--- src/rtl/nn_accel_pkg.sv ---
// nn_accel_pkg
// Shared types and constants for the frame controller and its frame buffer.
//   state_t      : controller FSM state encoding (also exported for debug)
//   TEST_MAX     : largest frame value treated as a test-mode bypass digit
//   ERR_DIGIT    : result reported when the classifier times out (4-bit form)
//   count_width  : bits needed to count 0..n-1 (at least 1)
//   wdog_width   : bits needed to count 0..t   (at least 1)
package nn_accel_pkg;

    typedef enum logic [1:0] {
        ST_IDLE = 2'd0,
        ST_LOAD = 2'd1,
        ST_RUN  = 2'd2,
        ST_HOLD = 2'd3
    } state_t;

    localparam int         TEST_MAX  = 9;
    localparam logic [3:0] ERR_DIGIT = 4'hF;

    function automatic int count_width(input int n);
        return (n <= 2) ? 1 : $clog2(n);
    endfunction

    function automatic int wdog_width(input int t);
        return (t < 2) ? 1 : $clog2(t + 1);
    endfunction

endpackage

--- src/rtl/nn_frame_controller_if.sv ---
// nn_frame_controller_if
// Bundles the intake, classifier and result signals of the frame controller.
// The controller connects through the slave modport; pins/classifier/seg7
// side (or a testbench) connects through the master modport.
//
// Handshake rules:
//   intake     : a beat transfers on every rising edge where in_valid is high
//                while a frame is loading (no back-pressure; gaps allowed).
//                frame_start begins a frame and discards any partial one.
//   classifier : cls_start is a one-cycle pulse; cls_image is stable from
//                that pulse until the held result is acknowledged. cls_done
//                is a one-cycle strobe qualifying cls_digit.
//   result     : result_bcd/error are held while result_valid is high; the
//                result is consumed on the edge where result_ack is high.
//
// Parameters: CHUNK_W pixels per beat, PIX pixels per frame, CLASS_W result
// width.
interface nn_frame_controller_if #(
    parameter int CHUNK_W = 7,
    parameter int PIX     = 196,
    parameter int CLASS_W = 4
);
    logic               frame_start;
    logic               in_valid;
    logic [CHUNK_W-1:0] in_data;
    logic               cls_start;
    logic [PIX-1:0]     cls_image;
    logic               cls_done;
    logic [CLASS_W-1:0] cls_digit;
    logic [CLASS_W-1:0] result_bcd;
    logic               result_valid;
    logic               result_ack;
    logic               busy;
    logic               error;

    modport master (
        output frame_start, in_valid, in_data, cls_done, cls_digit, result_ack,
        input  cls_start, cls_image, result_bcd, result_valid, busy, error
    );

    modport slave (
        input  frame_start, in_valid, in_data, cls_done, cls_digit, result_ack,
        output cls_start, cls_image, result_bcd, result_valid, busy, error
    );
endinterface

--- src/rtl/frame_chunk_buffer.sv ---
// frame_chunk_buffer
// Frame buffer filled one CHUNK_W-wide beat at a time, chunk 0 in the LSBs.
// Ports:
//   clk, rst    : clock, synchronous active-high reset
//   clear       : empty the buffer and restart the chunk count
//   wr_en       : write wr_data into the next chunk slot
//   wr_data     : CHUNK_W pixel bits
//   frame       : registered buffer contents
//   frame_next  : buffer contents including the beat being written this cycle
//   last_beat   : the beat written this cycle completes the frame
module frame_chunk_buffer
    import nn_accel_pkg::*;
#(
    parameter int  PIX     = 196,
    parameter int  CHUNK_W = 7,
    localparam int NCHUNK  = PIX / CHUNK_W,
    localparam int CNT_W   = count_width(NCHUNK)
) (
    input  logic               clk,
    input  logic               rst,
    input  logic               clear,
    input  logic               wr_en,
    input  logic [CHUNK_W-1:0] wr_data,
    output logic [PIX-1:0]     frame,
    output logic [PIX-1:0]     frame_next,
    output logic               last_beat
);

    logic [CNT_W-1:0] count;

    assign last_beat = wr_en && (count == CNT_W'(NCHUNK - 1));

    // Slot decode written as a compare per chunk so the write stays a plain
    // mux per slot instead of a variable shifter.
    always_comb begin
        frame_next = frame;
        if (wr_en) begin
            for (int k = 0; k < NCHUNK; k++) begin
                if (count == CNT_W'(k)) begin
                    frame_next[k*CHUNK_W +: CHUNK_W] = wr_data;
                end
            end
        end
    end

    always_ff @(posedge clk) begin
        if (rst || clear) begin
            frame <= '0;
            count <= '0;
        end else if (wr_en) begin
            frame <= frame_next;
            count <= last_beat ? '0 : count + CNT_W'(1);
        end
    end

endmodule

--- src/rtl/nn_frame_controller.sv ---
// nn_frame_controller
// Assembles an image from fixed-width chunks, launches the digit classifier,
// bypasses it for small test values, and holds the result until acknowledged.
// A watchdog converts a hung classifier into an error result.
// Ports:
//   clk, rst   : clock, synchronous active-high reset
//   bus        : nn_frame_controller_if slave (intake, classifier, result)
//   fsm_state  : current controller state, for observation only
module nn_frame_controller
    import nn_accel_pkg::*;
#(
    parameter int  IMG_W   = 14,
    parameter int  IMG_H   = 14,
    parameter int  CHUNK_W = 7,
    parameter int  CLASS_W = 4,
    parameter int  TIMEOUT = 1023,
    localparam int PIX     = IMG_W * IMG_H,
    localparam int WD_W    = wdog_width(TIMEOUT)
) (
    input  logic                 clk,
    input  logic                 rst,
    nn_frame_controller_if.slave bus,
    output state_t               fsm_state
);

    if ((PIX % CHUNK_W) != 0) begin : g_bad_chunk
        $error("nn_frame_controller: IMG_W*IMG_H must be a multiple of CHUNK_W");
    end
    if ((TIMEOUT < 1) || (TIMEOUT > 65535)) begin : g_bad_timeout
        $error("nn_frame_controller: TIMEOUT must be in 1..65535");
    end

    state_t             state, state_n;
    logic [WD_W-1:0]    wd;
    logic               cls_start_q;
    logic [CLASS_W-1:0] result_q;
    logic               err_q;

    logic               buf_clear, buf_wr, last_beat;
    logic [PIX-1:0]     frame, frame_next;
    logic               test_mode, timeout_hit;
    logic               busy_c, valid_c;

    frame_chunk_buffer #(
        .PIX     (PIX),
        .CHUNK_W (CHUNK_W)
    ) u_buf (
        .clk        (clk),
        .rst        (rst),
        .clear      (buf_clear),
        .wr_en      (buf_wr),
        .wr_data    (bus.in_data),
        .frame      (frame),
        .frame_next (frame_next),
        .last_beat  (last_beat)
    );

    // The bypass decision looks at the frame including the completing beat.
    assign test_mode   = (frame_next <= PIX'(TEST_MAX));
    assign timeout_hit = (wd == WD_W'(TIMEOUT));

    // State register
    always_ff @(posedge clk) begin
        if (rst) begin
            state <= ST_IDLE;
        end else begin
            state <= state_n;
        end
    end

    // Next-state logic
    always_comb begin
        state_n = state;
        case (state)
            ST_IDLE: if (bus.frame_start) state_n = ST_LOAD;
            ST_LOAD: if (last_beat) state_n = test_mode ? ST_HOLD : ST_RUN;
            // cls_done is checked first so it wins on the timeout cycle.
            ST_RUN:  if (bus.cls_done || timeout_hit) state_n = ST_HOLD;
            ST_HOLD: if (bus.result_ack) state_n = bus.frame_start ? ST_LOAD : ST_IDLE;
            default: state_n = ST_IDLE;
        endcase
    end

    // Output / control decode
    always_comb begin
        buf_clear = 1'b0;
        buf_wr    = 1'b0;
        case (state)
            ST_IDLE: buf_clear = bus.frame_start;
            ST_LOAD: begin
                // A restart drops any beat arriving in the same cycle.
                buf_clear = bus.frame_start;
                buf_wr    = bus.in_valid && !bus.frame_start;
            end
            ST_HOLD: buf_clear = bus.result_ack && bus.frame_start;
            default: ;
        endcase
        busy_c  = (state == ST_LOAD) || (state == ST_RUN);
        valid_c = (state == ST_HOLD);
    end

    // Launch pulse, watchdog and result register
    always_ff @(posedge clk) begin
        if (rst) begin
            cls_start_q <= 1'b0;
            wd          <= '0;
            result_q    <= '0;
            err_q       <= 1'b0;
        end else begin
            cls_start_q <= last_beat && !test_mode;
            if (last_beat && !test_mode) begin
                wd <= '0;
            end else if ((state == ST_RUN) && !timeout_hit) begin
                wd <= wd + WD_W'(1);
            end
            if (last_beat && test_mode) begin
                result_q <= frame_next[CLASS_W-1:0];
                err_q    <= 1'b0;
            end else if (state == ST_RUN) begin
                if (bus.cls_done) begin
                    result_q <= bus.cls_digit;
                    err_q    <= 1'b0;
                end else if (timeout_hit) begin
                    result_q <= '1;
                    err_q    <= 1'b1;
                end
            end
        end
    end

    assign bus.cls_start    = cls_start_q;
    assign bus.cls_image    = frame;
    assign bus.result_bcd   = result_q;
    assign bus.result_valid = valid_c;
    assign bus.busy         = busy_c;
    // err_q is only meaningful while a result is held.
    assign bus.error        = err_q && (state == ST_HOLD);
    assign fsm_state        = state;

endmodule

--- src/flat_wrapper.sv ---
// flat-port wrapper written by rule: the top's interface ports become plain ports
module nn_frame_controller_flat import nn_accel_pkg::*;
#(
    parameter int  IMG_W   = 14,
    parameter int  IMG_H   = 14,
    parameter int  CHUNK_W = 7,
    parameter int  CLASS_W = 4,
    parameter int  TIMEOUT = 1023,
    localparam int PIX     = IMG_W * IMG_H,
    localparam int WD_W    = wdog_width(TIMEOUT)
)
  (clk, rst, fsm_state, bus_frame_start, bus_in_valid, bus_in_data, bus_cls_done, bus_cls_digit, bus_result_ack, bus_cls_start, bus_cls_image, bus_result_bcd, bus_result_valid, bus_busy, bus_error);
  nn_frame_controller_if #(.CHUNK_W(CHUNK_W), .PIX((14 * 14)), .CLASS_W(CLASS_W)) bus_i ();
  input  logic clk;
  input  logic rst;
  output state_t fsm_state;
  input wire logic [$bits(bus_i.frame_start)-1:0] bus_frame_start;
  input wire logic [$bits(bus_i.in_valid)-1:0] bus_in_valid;
  input wire logic [$bits(bus_i.in_data)-1:0] bus_in_data;
  input wire logic [$bits(bus_i.cls_done)-1:0] bus_cls_done;
  input wire logic [$bits(bus_i.cls_digit)-1:0] bus_cls_digit;
  input wire logic [$bits(bus_i.result_ack)-1:0] bus_result_ack;
  output wire logic [$bits(bus_i.cls_start)-1:0] bus_cls_start;
  output wire logic [$bits(bus_i.cls_image)-1:0] bus_cls_image;
  output wire logic [$bits(bus_i.result_bcd)-1:0] bus_result_bcd;
  output wire logic [$bits(bus_i.result_valid)-1:0] bus_result_valid;
  output wire logic [$bits(bus_i.busy)-1:0] bus_busy;
  output wire logic [$bits(bus_i.error)-1:0] bus_error;
  assign bus_i.frame_start = bus_frame_start;
  assign bus_i.in_valid = bus_in_valid;
  assign bus_i.in_data = bus_in_data;
  assign bus_i.cls_done = bus_cls_done;
  assign bus_i.cls_digit = bus_cls_digit;
  assign bus_i.result_ack = bus_result_ack;
  assign bus_cls_start = bus_i.cls_start;
  assign bus_cls_image = bus_i.cls_image;
  assign bus_result_bcd = bus_i.result_bcd;
  assign bus_result_valid = bus_i.result_valid;
  assign bus_busy = bus_i.busy;
  assign bus_error = bus_i.error;
  nn_frame_controller #(.IMG_W(IMG_W), .IMG_H(IMG_H), .CHUNK_W(CHUNK_W), .CLASS_W(CLASS_W), .TIMEOUT(TIMEOUT)) u_core (.clk(clk), .rst(rst), .bus(bus_i), .fsm_state(fsm_state));
endmodule
--- config.mk ---
export PLATFORM = ihp-sg13g2
export DESIGN_NAME = nn_frame_controller_flat
export DESIGN_NICKNAME = d
export VERILOG_FILES = /design/src/rtl/nn_accel_pkg.sv /design/src/rtl/nn_frame_controller_if.sv /design/src/rtl/frame_chunk_buffer.sv /design/src/rtl/nn_frame_controller.sv /design/src/flat_wrapper.sv
export SDC_FILE = /design/constraint.sdc
export NUM_CORES = 1
export LEC_CHECK = 0
export ABC_AREA = 0
export BUFFER_PORTS_ARGS = -buffer_cell sg13g2_buf_4
export CAP_MARGIN = 25
export CELL_PAD_IN_SITES_DETAIL_PLACEMENT = 0
export CELL_PAD_IN_SITES_GLOBAL_PLACEMENT = 1
export CORE_ASPECT_RATIO = 1.4
export CORE_MARGIN = 20
export CORE_UTILIZATION = 40
export DETAILED_ROUTE_END_ITERATION = 10
export PLACE_DENSITY_LB_ADDON = 0.1
export SYNTH_ARGS = -nofsm -noshare
export SYNTH_HDL_FRONTEND = slang
export SYNTH_SLANG_ARGS = --single-unit
--- constraint.sdc ---
create_clock -name clk -period 2 [get_ports clk]
set_input_delay 0.1 -clock clk [delete_from_list [all_inputs] [get_ports clk]]
set_output_delay 0.1 -clock clk [all_outputs]
set_load 0.1 [all_outputs]
; ---- Word level (Yosys, flattened, before mapping)
; Cells that the tools add are included.
[totals]
register_bits = 219
wordCells = 114
output_inout_bits = 206
[op_classes]
order_cmp = 1
n_mux = 45
n_reduce_logical = 24
eq_ne = 35
n_addsub = 2
[op_table]
columns = op, count
row1 = less-or-equal comparator 196 x 4 -> 1 bit (second input constant), 1
row2 = 2-to-1 mux 196 bit, 1
row3 = 2-to-1 mux 7 bit, 28
row4 = == test 5 bit (second input constant), 12
row5 = == test 5 x 4 -> 1 bit (second input constant), 8
row6 = == test 5 x 3 -> 1 bit (second input constant), 4
row7 = 2-to-1 mux 4 bit, 4
row8 = adder 10 x 1 -> 10 bit (second input constant), 1
row9 = == test 10 bit (second input constant), 1
row10 = == test 5 x 2 -> 1 bit (second input constant), 2
row11 = 2-to-1 mux 2 bit, 4
row12 = one-hot mux 2 bit (4 select lines), 1
row13 = logical AND 1 bit, 7
row14 = OR reduction 2 bit, 3
row15 = adder 5 x 1 -> 5 bit (second input constant), 1
row16 = == test 5 x 1 -> 1 bit (second input constant), 1
row17 = zero test 5 bit, 1
row18 = 2-to-1 mux 1 bit, 5
row19 = 2-to-1 mux 5 bit, 1
row20 = == test 2 bit (second input constant), 2
row21 = inequality test 2 x 1 -> 1 bit (second input constant), 2
row22 = inequality test 2 bit (second input constant), 2
row23 = AND reduction 2 bit, 2
row24 = AND reduction 4 bit, 1
row25 = 7 further kinds, 12

; ---- Logic depth before layout (Yosys ltp)
; Gate-level depths: netlist of run 1.
[depth]
word_depth = 8
mapped_depth = 15

; ---- Hierarchy
; A second synthesis of run 1 with hierarchy kept.
[unflattened]
hier_cells = 1172
area_unflattened_um2 = 23926.5
[modules_own_cells]
columns = module, n_inst, cells_per_inst, area_each_um2, seq_area_each_um2
row1 = frame_chunk_buffer, 1, 988, 21342.8, 9846.7
row2 = nn_frame_controller, 1, 184, 2583.7, 881.8

; ---- Worst setup path after synthesis of run 1
; OpenSTA, ideal clock, no wires.
[synth_path]
path_type = flip-flop to flip-flop
startpoint = register u_core.state[0], in the netlist u_core.fsm_state[0]
endpoint = register u_core.result_q[3], in the netlist u_core.bus.result_bcd[3]
required_ns = 1.878
setup_slack_ns = -0.402
path_buffers = 3
synth_period_minus_slack_ns = 2.402
arrival_time_ns = 2.280
stages_incl_launch_ff = 13
cell_sequence = dfrbpq_1 -> buf_8 -> nor2b_2 -> buf_4 -> nand3_1 -> buf_4 -> nor2_1 -> mux2_1 -> or4_1 -> nor4_2 -> nand3_1 -> nor3_2 -> mux2_1
[synth_via]
elab_chain_cells = 7
word_cells_on_any_way = 11
cone_classes = order compare: 1 / eq/ne: 2 / mux: 3 / reduce/logical: 5
[synth_lines]
columns = element, line_no
row1 = start: declaration, nn_frame_controller.sv:33  ; state_t state, state_n;
row2 = start signal: assignment, nn_frame_controller.sv:67  ; state <= state_n;
row3 = == test 2 x 1 -> 1 bit, nn_frame_controller.sv:88  ; case (state)
row4 = 2-to-1 mux 1 bit, nn_frame_controller.sv:88
row5 = 2-to-1 mux 196 bit, frame_chunk_buffer.sv:37  ; if (wr_en) begin
row6 = less-or-equal comparator 196 x 4 -> 1 bit, nn_frame_controller.sv:59  ; assign test_mode = (frame_next <= PIX'(TEST_MAX));
row7 = logical AND 1 bit, nn_frame_controller.sv:116  ; if (last_beat && test_mode) begin
row8 = nonzero test 3 bit (no source line) or nonzero test 2 bit (tied branches), n/a
row9 = AND reduction 2 bit (no source line), n/a
row10 = end signal: assignment, nn_frame_controller.sv:117  ; result_q <= frame_next[CLASS_W-1:0];
row11 = end signal: assignment, nn_frame_controller.sv:121  ; result_q <= bus.cls_digit;
row12 = end: declaration, nn_frame_controller.sv:36  ; logic [CLASS_W-1:0] result_q;
; Several ways; a longest one is shown, not always the timed one.
; A chain may end at the register's enable or synchronous reset.

; ---- Final worst setup path of run 1
[layout_path]
startpoint = register u_core.u_buf.count[3]
endpoint = register u_core.result_q[1], in the netlist u_core.bus.result_bcd[1]
[layout_via]
elab_chain_cells = 7
word_cells_on_any_way = 64
cone_classes = order compare: 1 / eq/ne: 27 / mux: 30 / reduce/logical: 6
[layout_lines]
columns = element, line_no
row1 = start: declaration, frame_chunk_buffer.sv:29  ; logic [CNT_W-1:0] count;
row2 = start signal: assignment, frame_chunk_buffer.sv:52  ; count <= last_beat ? '0 : count + CNT_W'(1);
row3 = "== test 5 x 1 -> 1 bit, or another cell as far along", frame_chunk_buffer.sv:39  ; if (count == CNT_W'(k)) begin
row4 = 2-to-1 mux 7 bit, frame_chunk_buffer.sv:39
row5 = 2-to-1 mux 196 bit, frame_chunk_buffer.sv:37
row6 = less-or-equal comparator 196 x 4 -> 1 bit, nn_frame_controller.sv:59
row7 = logical AND 1 bit, nn_frame_controller.sv:116
row8 = nonzero test 3 bit (no source line) or nonzero test 2 bit (tied branches), n/a
row9 = AND reduction 2 bit (no source line), n/a
; Several ways; a longest one is shown, not always the timed one.

==> key figures, run 1 <==
Worst hold path
  • Hold Path Class: primary input to flop
  • Hold Path Sink: u_core.err_q
  • Hold_sp: bus_cls_done
  • Hold Path Stages: 3

Clocking
  • H-Tree Depth: 2
  • Worst-Skew Late Latency: 320 ps
  • Max clock buf depth: 3
  • CTS tree: done
  • Clk sinks: 219
  • Root buffer cell: buf_8
  • TritonCTS Buffers: 33
  • Clock transition at path regs: 30 ps

Floorplanning
  • FP Rows: 72
  • Core Region: 54000 sq um
  • Initial core utilization: 0.409
  • Die area: 75900 sq um
  • Die H: 318 um
  • Ports: 223
  • Die W: 239 um
  • Number of well taps: 0

Critical path
  • CP required: 2190 ps
  • Max stage delay cell, worst path: nor4_2
  • Cell family with most CP delay: simple AND/OR/NAND/NOR gates
  • Crit Path Max Fanout: 4
  • R2R setup slack: -360 ps
  • Reg-to-reg startpoint: u_core.u_buf.count[3]
  • Worst setup SP type: flop
  • Crit path cell chain: buf_2 > nand3b_1 > nor4_2 > buf_2 > buf_2 > mux2_1 > a21oi_1 > nand4_1 > nor4_2 > nand4_1 > nor3_2 > mux2_1
  • CP max stage delay: 230 ps
  • Critical path depth: 12
  • Worst r2r path cells: 12
  • Critical Path AT: 2550 ps
  • Critical Path Sink Type: flop
  • CP Buf/Inv Count: 3
  • Most used cell, CP: buf_2
  • FF-to-FF End: u_core.bus.result_bcd[1]
  • Worst Path Class, Setup: flop to flop

Routing
  • Wire length on Metal4: 3.72 mm
  • DRT iter0 DRCs: 836
  • DR vias: 13200
  • Average wire per standard cell: 31.6 um
  • Metal2 WL: 36.2 mm
  • Metal3 Wirelength: 31.6 mm
  • Remaining DRCs: 0
  • Routed WL: 71.6 mm
  • Pre-Repair DR Iteration Count: 5
  • Via density: 5.84
  • ANT nets after route: 0

STA
  • Setup violations, final: 17
  • Final critical-path share of the clock period: 1.18
  • Layout Skew: 13.6 ps
  • Max-fanout violation count: 0
  • Relative slew margins: 0.853
  • Slew Limit Fails: 0
  • Worst-Margin Slew: 368 ps
  • Hold Vio Cnt, Final: 0
  • Setup TNS: -5180 ps
  • RSZ-0062 raised after global routing: yes
  • Period minus WS final: 2360 ps
  • Fmax: 0.424 GHz
  • PnR worst setup slack: -361 ps

Placement
  • Port buffer count: 222
  • Placed cell area: 29500 sq um
  • DP Wirelength: 59.2 mm
  • Final Wtd Congestion: 0.569

Cells and area
  • Design Area, Final: 31500 sq um
  • Number of diodes: 0
  • Fill cells: 3062
  • Nets@finish: 2280
  • Share of cells above drive strength 1: 0.205
  • Area growth from synthesis to layout: 42.7%

Pwr
  • Max VDD drop: 10200 uV
  • Static leakage: 1580 nW
  • Pwr dens: 314 nW/um^2

Logic synthesis
  • Mapped Area: 22100 sq um
  • Yosys warning total: 1
  • Post-Syn Instances: 1443
  • Post-synth top area cell: dfrbpq_1
  • Synth area leaders: dfrbpq_1 (49%), nand2_1 (9.5%), a21oi_1 (8.4%)
  • Synth cell types: 37
  • Top-area cell type share of the netlist area: 0.486
  • Post-synthesis sequential area ratio: 0.486
  • Avg Inst Size Synth: 15.3 sq um
  • FF+latch count, synth: 219

Global routing
  • Global-route wire length before repair: 104 mm
  • Largest net degree at the start of global routing: 9
  • Vias in the first global route: 13100
  • Initial antenna violation count: 0
  • Grt total ovfl: 0
  • GRT Overall Usage: 0.122

Status
  • Status: finished with violations
  • Failing checks: negative setup slack

Job
  • Max_cap viols: 0
==> repair_timing <==
item	CTS	global route
hold buffers	1	0
setup buffers	24	10
endpoints found under the setup margin	17	17
gates resized for setup	36	18
hold endpoints to repair	2	0
pin swaps	27	15
==> how the worst max path moves through the flow <==
stage,startpoint,endpoint,slack [ps]
2_1_floorplan,u_core.fsm_state[0],u_core.bus.result_bcd[3],-130
3_3_place_gp,u_core.u_buf.count[1],u_core.bus.result_bcd[3],-410
3_5_place_dp,u_core.u_buf.count[1],u_core.bus.result_bcd[1],-450
4_1_cts,u_core.u_buf.count[2],u_core.bus.result_bcd[1],-280
5_1_grt,u_core.u_buf.count[3],u_core.bus.result_bcd[1],-430
6_report,u_core.u_buf.count[3],u_core.bus.result_bcd[1],-360
==> synthesized netlist by cell type <==
cell,count
and3_1,6
buf_1,69
nor3_1,57
a21oi_2,3
nor2_1,117
a21oi_1,204
a221oi_1,15
nor4_2,9
buf_2,21
or4_1,16
nand2b_1,21
nand2b_2,1
and2_1,9
nor3_2,4
xnor2_1,8
or2_1,11
a22oi_1,11
inv_1,42
buf_8,9
buf_4,24
o21ai_1,65
nand2_1,289
tiehi,1
nand2_2,3
dfrbpq_1,219
nand3b_1,11
nor2b_1,38
a21o_1,8
nand3_1,36
nor2b_2,2
or3_1,5
xor2_1,5
mux2_1,33
nor2_2,8
nand4_1,25
and4_1,9
nor4_1,29
==> power breakdown <==
group	switching, mW	total [mW]	internal [mW]
clock	1.31	3.58	2.28
combinational	0.270	0.375	0.104
sequential	0.00244	5.94	5.94
==> cell families (layout without fill, tap and decap cells) <==
logic type	count (synthesis)	count (layout)	synth area share
AO/OA/AOI/OAI	306	306	0.132
XOR/XNOR	13	13	0.00854
buffers and inverters	165	766	0.0670
flip-flops	219	219	0.486
multiplexers	33	33	0.0271
other	1	219	0.000329
AND/OR/NAND/NOR	706	706	0.279
==> metrics by stage <==
stage	hold WS (ps)	worst slack [ps]	std cells	power, mW	util
after global routing	14.2	-432	2262	10.1	0.584
final	36.5	-361	2262	9.90	0.584
after CTS	12.6	-278	2254	9.90	0.581
after detailed placement	257	-449	2196	6.34	0.547
after floorplan	238	-133	1661	6.19	-
after global placement	254	-412	2196	6.34	0.547
==> area by class of cell <==
type,count,area [sq um],area share
Timing Repair Buffer,690,7420,0.236
Multi-Input combinational cell,1058,10100,0.321
Clock buffer,34,1430,0.0455
Sequential cell,219,10700,0.341
Inverter,42,229,0.00725
Tie cell,219,1590,0.0504
==> registers in the layout (all words and copies together) (netlist names) <==
| name | flops |
|---|---|
| u_core.err_q | 1 |
| u_core.u_buf.count | 5 |
| u_core.bus.cls_start | 1 |
| u_core.fsm_state | 2 |
| u_core.bus.result_bcd | 4 |
| u_core.wd | 10 |
| u_core.u_buf.frame | 196 |
==> placed cells by master, fill, tap and decap left out, types with 2 or more instances in the layout <==
cell type  count
nor3_1        44
nand3b_1      11
or4_1         16
or3_1          5
a22oi_1       11
nand2b_1      20
tiehi        219
buf_1        331
xnor2_1        8
a221oi_1      15
buf_4        247
dfrbpq_1     213
buf_2         84
a21o_1         8
nand2b_2       2
nor3_2        17
nor2b_1       37
and4_1         9
nand2_2        6
nand3_1       36
a21oi_2        5
inv_1         42
nand4_1       25
nor4_1        20
nor2b_2        3
and3_1         5
and2_1         9
o21ai_1       65
nor4_2        18
buf_16        30
a21oi_1      202
or2_1         10
nor2_2        12
nor2_1       113
xor2_1         5
dfrbpq_2       6
buf_8         31
mux2_1        33
nand2_1      286
==> per-layer routing <==
metal | GRT usage | vias up | part of all wire
Metal2 | 0.303 | 6153 | 0.51
Metal1 | - | 6553 | -
Metal3 | 0.193 | 491 | 0.44
Metal4 | 0.00569 | 11 | 0.052
Metal5 | 0 | - | 0.00056
==> worst min-delay path, cell delays in order <==
cell and delay (ps):
buf_4 80, and2_1 90, nor4_1 40
Note: power is estimated with default switching activity, not from simulation.
==> run 2, diff against run 1 <==
- CORE_UTILIZATION: 40 -> 41
- GPL_TIMING_DRIVEN: unset -> 0
- HOLD_SLACK_MARGIN: unset -> 0.06
==> run 2 against run 1 <==
Wire length increased by 14%. Flip-flop and latch count unchanged. Non-clock buffer count decreased by 107. Largest cell class unchanged. Global-route usage increased by 2.1 points. Via count increased by 1.6%. Fmax decreased by 7.6%. The flow still finishes with violations (negative setup slack). Clock-buffer cell count unchanged.
==> key figures, run 2 (synthesized netlist as in run 1, its figures left out) <==
Status
  • Status: finished with violations
  • Failing checks: negative setup slack

STA
  • Final critical-path share of the clock period: 1.28 (+0.0968)
  • Layout Skew: 12.7 ps (-0.899 ps)
  • Fmax: 0.391 GHz (-7.6%)
  • Slew Limit Fails: 0 (unchanged)
  • Setup violations, final: 18 (+1)
  • Relative slew margins: 0.768 (-0.0849)
  • Period minus WS final: 2550 ps (+194 ps)
  • Hold Vio Cnt, Final: 0 (unchanged)
  • RSZ-0062 raised after global routing: yes
  • Fin Hold WS: 111 ps (+74.8 ps)
  • Setup TNS: -9470 ps (-4290 ps)
  • Worst-Margin Slew: 581 ps (+213 ps)
  • PnR worst setup slack: -555 ps (-194 ps)
  • Max-fanout violation count: 0 (unchanged)

Placement
  • DP Wirelength: 64.5 mm (+9.1%)
  • Final Wtd Congestion: 0.569 (about the same)
  • Port buffer count: 215 (-3.2%)

Worst hold path
  • Hold Path Class: primary input to flop

Critical path
  • Crit path cell chain: buf_8 > buf_8 > nor2b_1 > buf_2 > buf_4 > nand2_2 > nor2_2 > mux2_1 > or4_1 > nor4_2 > buf_1 > nand3_1 > buf_4 > nor3_2 > buf_2 > mux2_1
  • Crit Path Max Fanout: 8 (+4)
  • CP max stage delay: 240 ps (about the same)
  • Critical Path AT: 2760 ps (+210 ps)
  • Max stage delay cell, worst path: nor2_2
  • Worst setup SP type: flop
  • Critical Path Sink Type: flop
  • Worst Path Class, Setup: flop to flop
  • CP required: 2210 ps (+20 ps)

Floorplanning
  • FP Rows: 71 (-1.4%)
  • Die H: 315 um (-1.1%)
  • Die area: 74300 sq um (-2.1%)
  • Number of well taps: 0 (unchanged)
  • Ports: 223 (unchanged)
  • Core Region: 52600 sq um (-2.6%)
  • Initial core utilization: 0.420 (+0.0109)
  • Die W: 236 um (-1.0%)

Routing
  • Via density: 6.22 (+6.6%)
  • DR vias: 13400 (+1.6%)
  • Metal2 WL: 37.0 mm (+2.2%)
  • Pre-Repair DR Iteration Count: 5 (unchanged)
  • Remaining DRCs: 0 (unchanged)
  • Routed WL: 81.8 mm (+14%)
  • ANT nets after route: 0 (unchanged)
  • Metal3 Wirelength: 34.8 mm (+10%)
  • Average wire per standard cell: 38.0 um (+20%)
  • Wire length on Metal4: 9.77 mm (+160%)
  • DRT iter0 DRCs: 1068 (+28%)

Cells and area
  • Nets@finish: 2173 (-4.7%)
  • Area growth from synthesis to layout: 43.4%
  • Max reg flops: 196 (unchanged)
  • Commonest cells after routing, fill and taps aside: nand2_1 (281), buf_4 (239), buf_1 (235)
  • Layout Utilization: 0.602 (+0.0181)
  • Largest regs: u_core.u_buf.frame x196, u_core.wd x10, u_core.u_buf.count x5
  • Share of cells above drive strength 1: 0.211 (+0.00645)
  • Reg with most FFs: u_core.u_buf.frame
  • Number of diodes: 0 (unchanged)
  • Most common cell after layout, fill and taps aside: nand2_1

Pwr
  • Max VDD drop: 6690 uV (-34%)
  • Static leakage: 1520 nW (-3.9%)
  • Pwr dens: 317 nW/um^2 (+0.83%)

Global routing
  • GRT Overall Usage: 0.143 (+0.0206)
  • Grt total ovfl: 0 (unchanged)
  • Global-route wire length before repair: 114 mm (+9.2%)
  • Largest net degree at the start of global routing: 9 (unchanged)
  • Vias in the first global route: 13400 (+1.6%)
  • Initial antenna violation count: 0 (unchanged)

Clocking
  • TritonCTS Buffers: 33 (unchanged)
  • H-Tree Depth: 2 (unchanged)
  • Worst-Skew Late Latency: 320 ps (about the same)
  • Root buffer cell: buf_8
  • Max clock buf depth: 3 (unchanged)
  • Clock transition at path regs: 30 ps (about the same)
  • Clk sinks: 219 (unchanged)
  • CTS tree: done

Job
  • Max_cap viols: 0 (unchanged)
run 2: report_power, final:
part | internal (mW) | total, mW | switching [mW]
sequential | 5.93 | 5.94 | 0.00261
combinational | 0.123 | 0.449 | 0.326
clock | 2.28 | 3.64 | 1.36
run 2: per-stage QoR:
stage / total power, mW / cell area [sq um] / cells / setup WS [ps]
6_report: 10.0 / 31700 / 2155 / -555
5_1_grt: 10.2 / 31700 / 2155 / -670
4_1_cts: 9.99 / 31700 / 2171 / -455
3_5_place_dp: 6.38 / 27700 / 1977 / -1440
3_3_place_gp: 6.34 / 27000 / 1876 / -794
2_1_floorplan: 6.19 / 23800 / 1661 / -133
run 2: worst paths after layout:
kind                              start                        to  slack, ps  cells past startpoint
hold reg to reg            u_core.err_q              u_core.err_q        290                      2
setup reg to reg  u_core.u_buf.count[1]  u_core.bus.result_bcd[1]       -550                     16
hold / removal           bus_in_data[3]   u_core.u_buf.frame[157]        110                      3
setup / recovery  u_core.u_buf.count[1]  u_core.bus.result_bcd[1]       -550                     16
run 2: layout make-up:
class,instances,area (sq um)
tie cells,219,1590
inverters,42,229
fillers,2881,20900
clock buffers,34,1430
flip-flops and latches,219,10700
repair buffers,465,6070
multi-input cells,1058,10100
plain buffers,118,1460
run 2: per-layer routing:
layer   part of all wire  global-route usage
Metal3              0.43               0.216
Metal5            0.0031             0.00132
Metal2              0.45               0.332
Metal4              0.12              0.0383
run 2: timing repair:
action / 4_1_cts / 5_1_grt
gates resized for setup: 176 / 14
pin swaps: 52 / 14
setup endpoints to repair: 154 / 57
setup buffers: 161 / 10
gates cloned: 0 / 0
hold endpoints to repair: 6 / 0
hold buffers: 5 / 0
run 2: worst max-delay path, delay by kind of cell, from the launching register on:
kind / cells / cell delay (ps)
and+or+nand+nor: 7 / 1010
buffers and inverters: 7 / 820
muxes: 2 / 400
DFF: 1 / 200
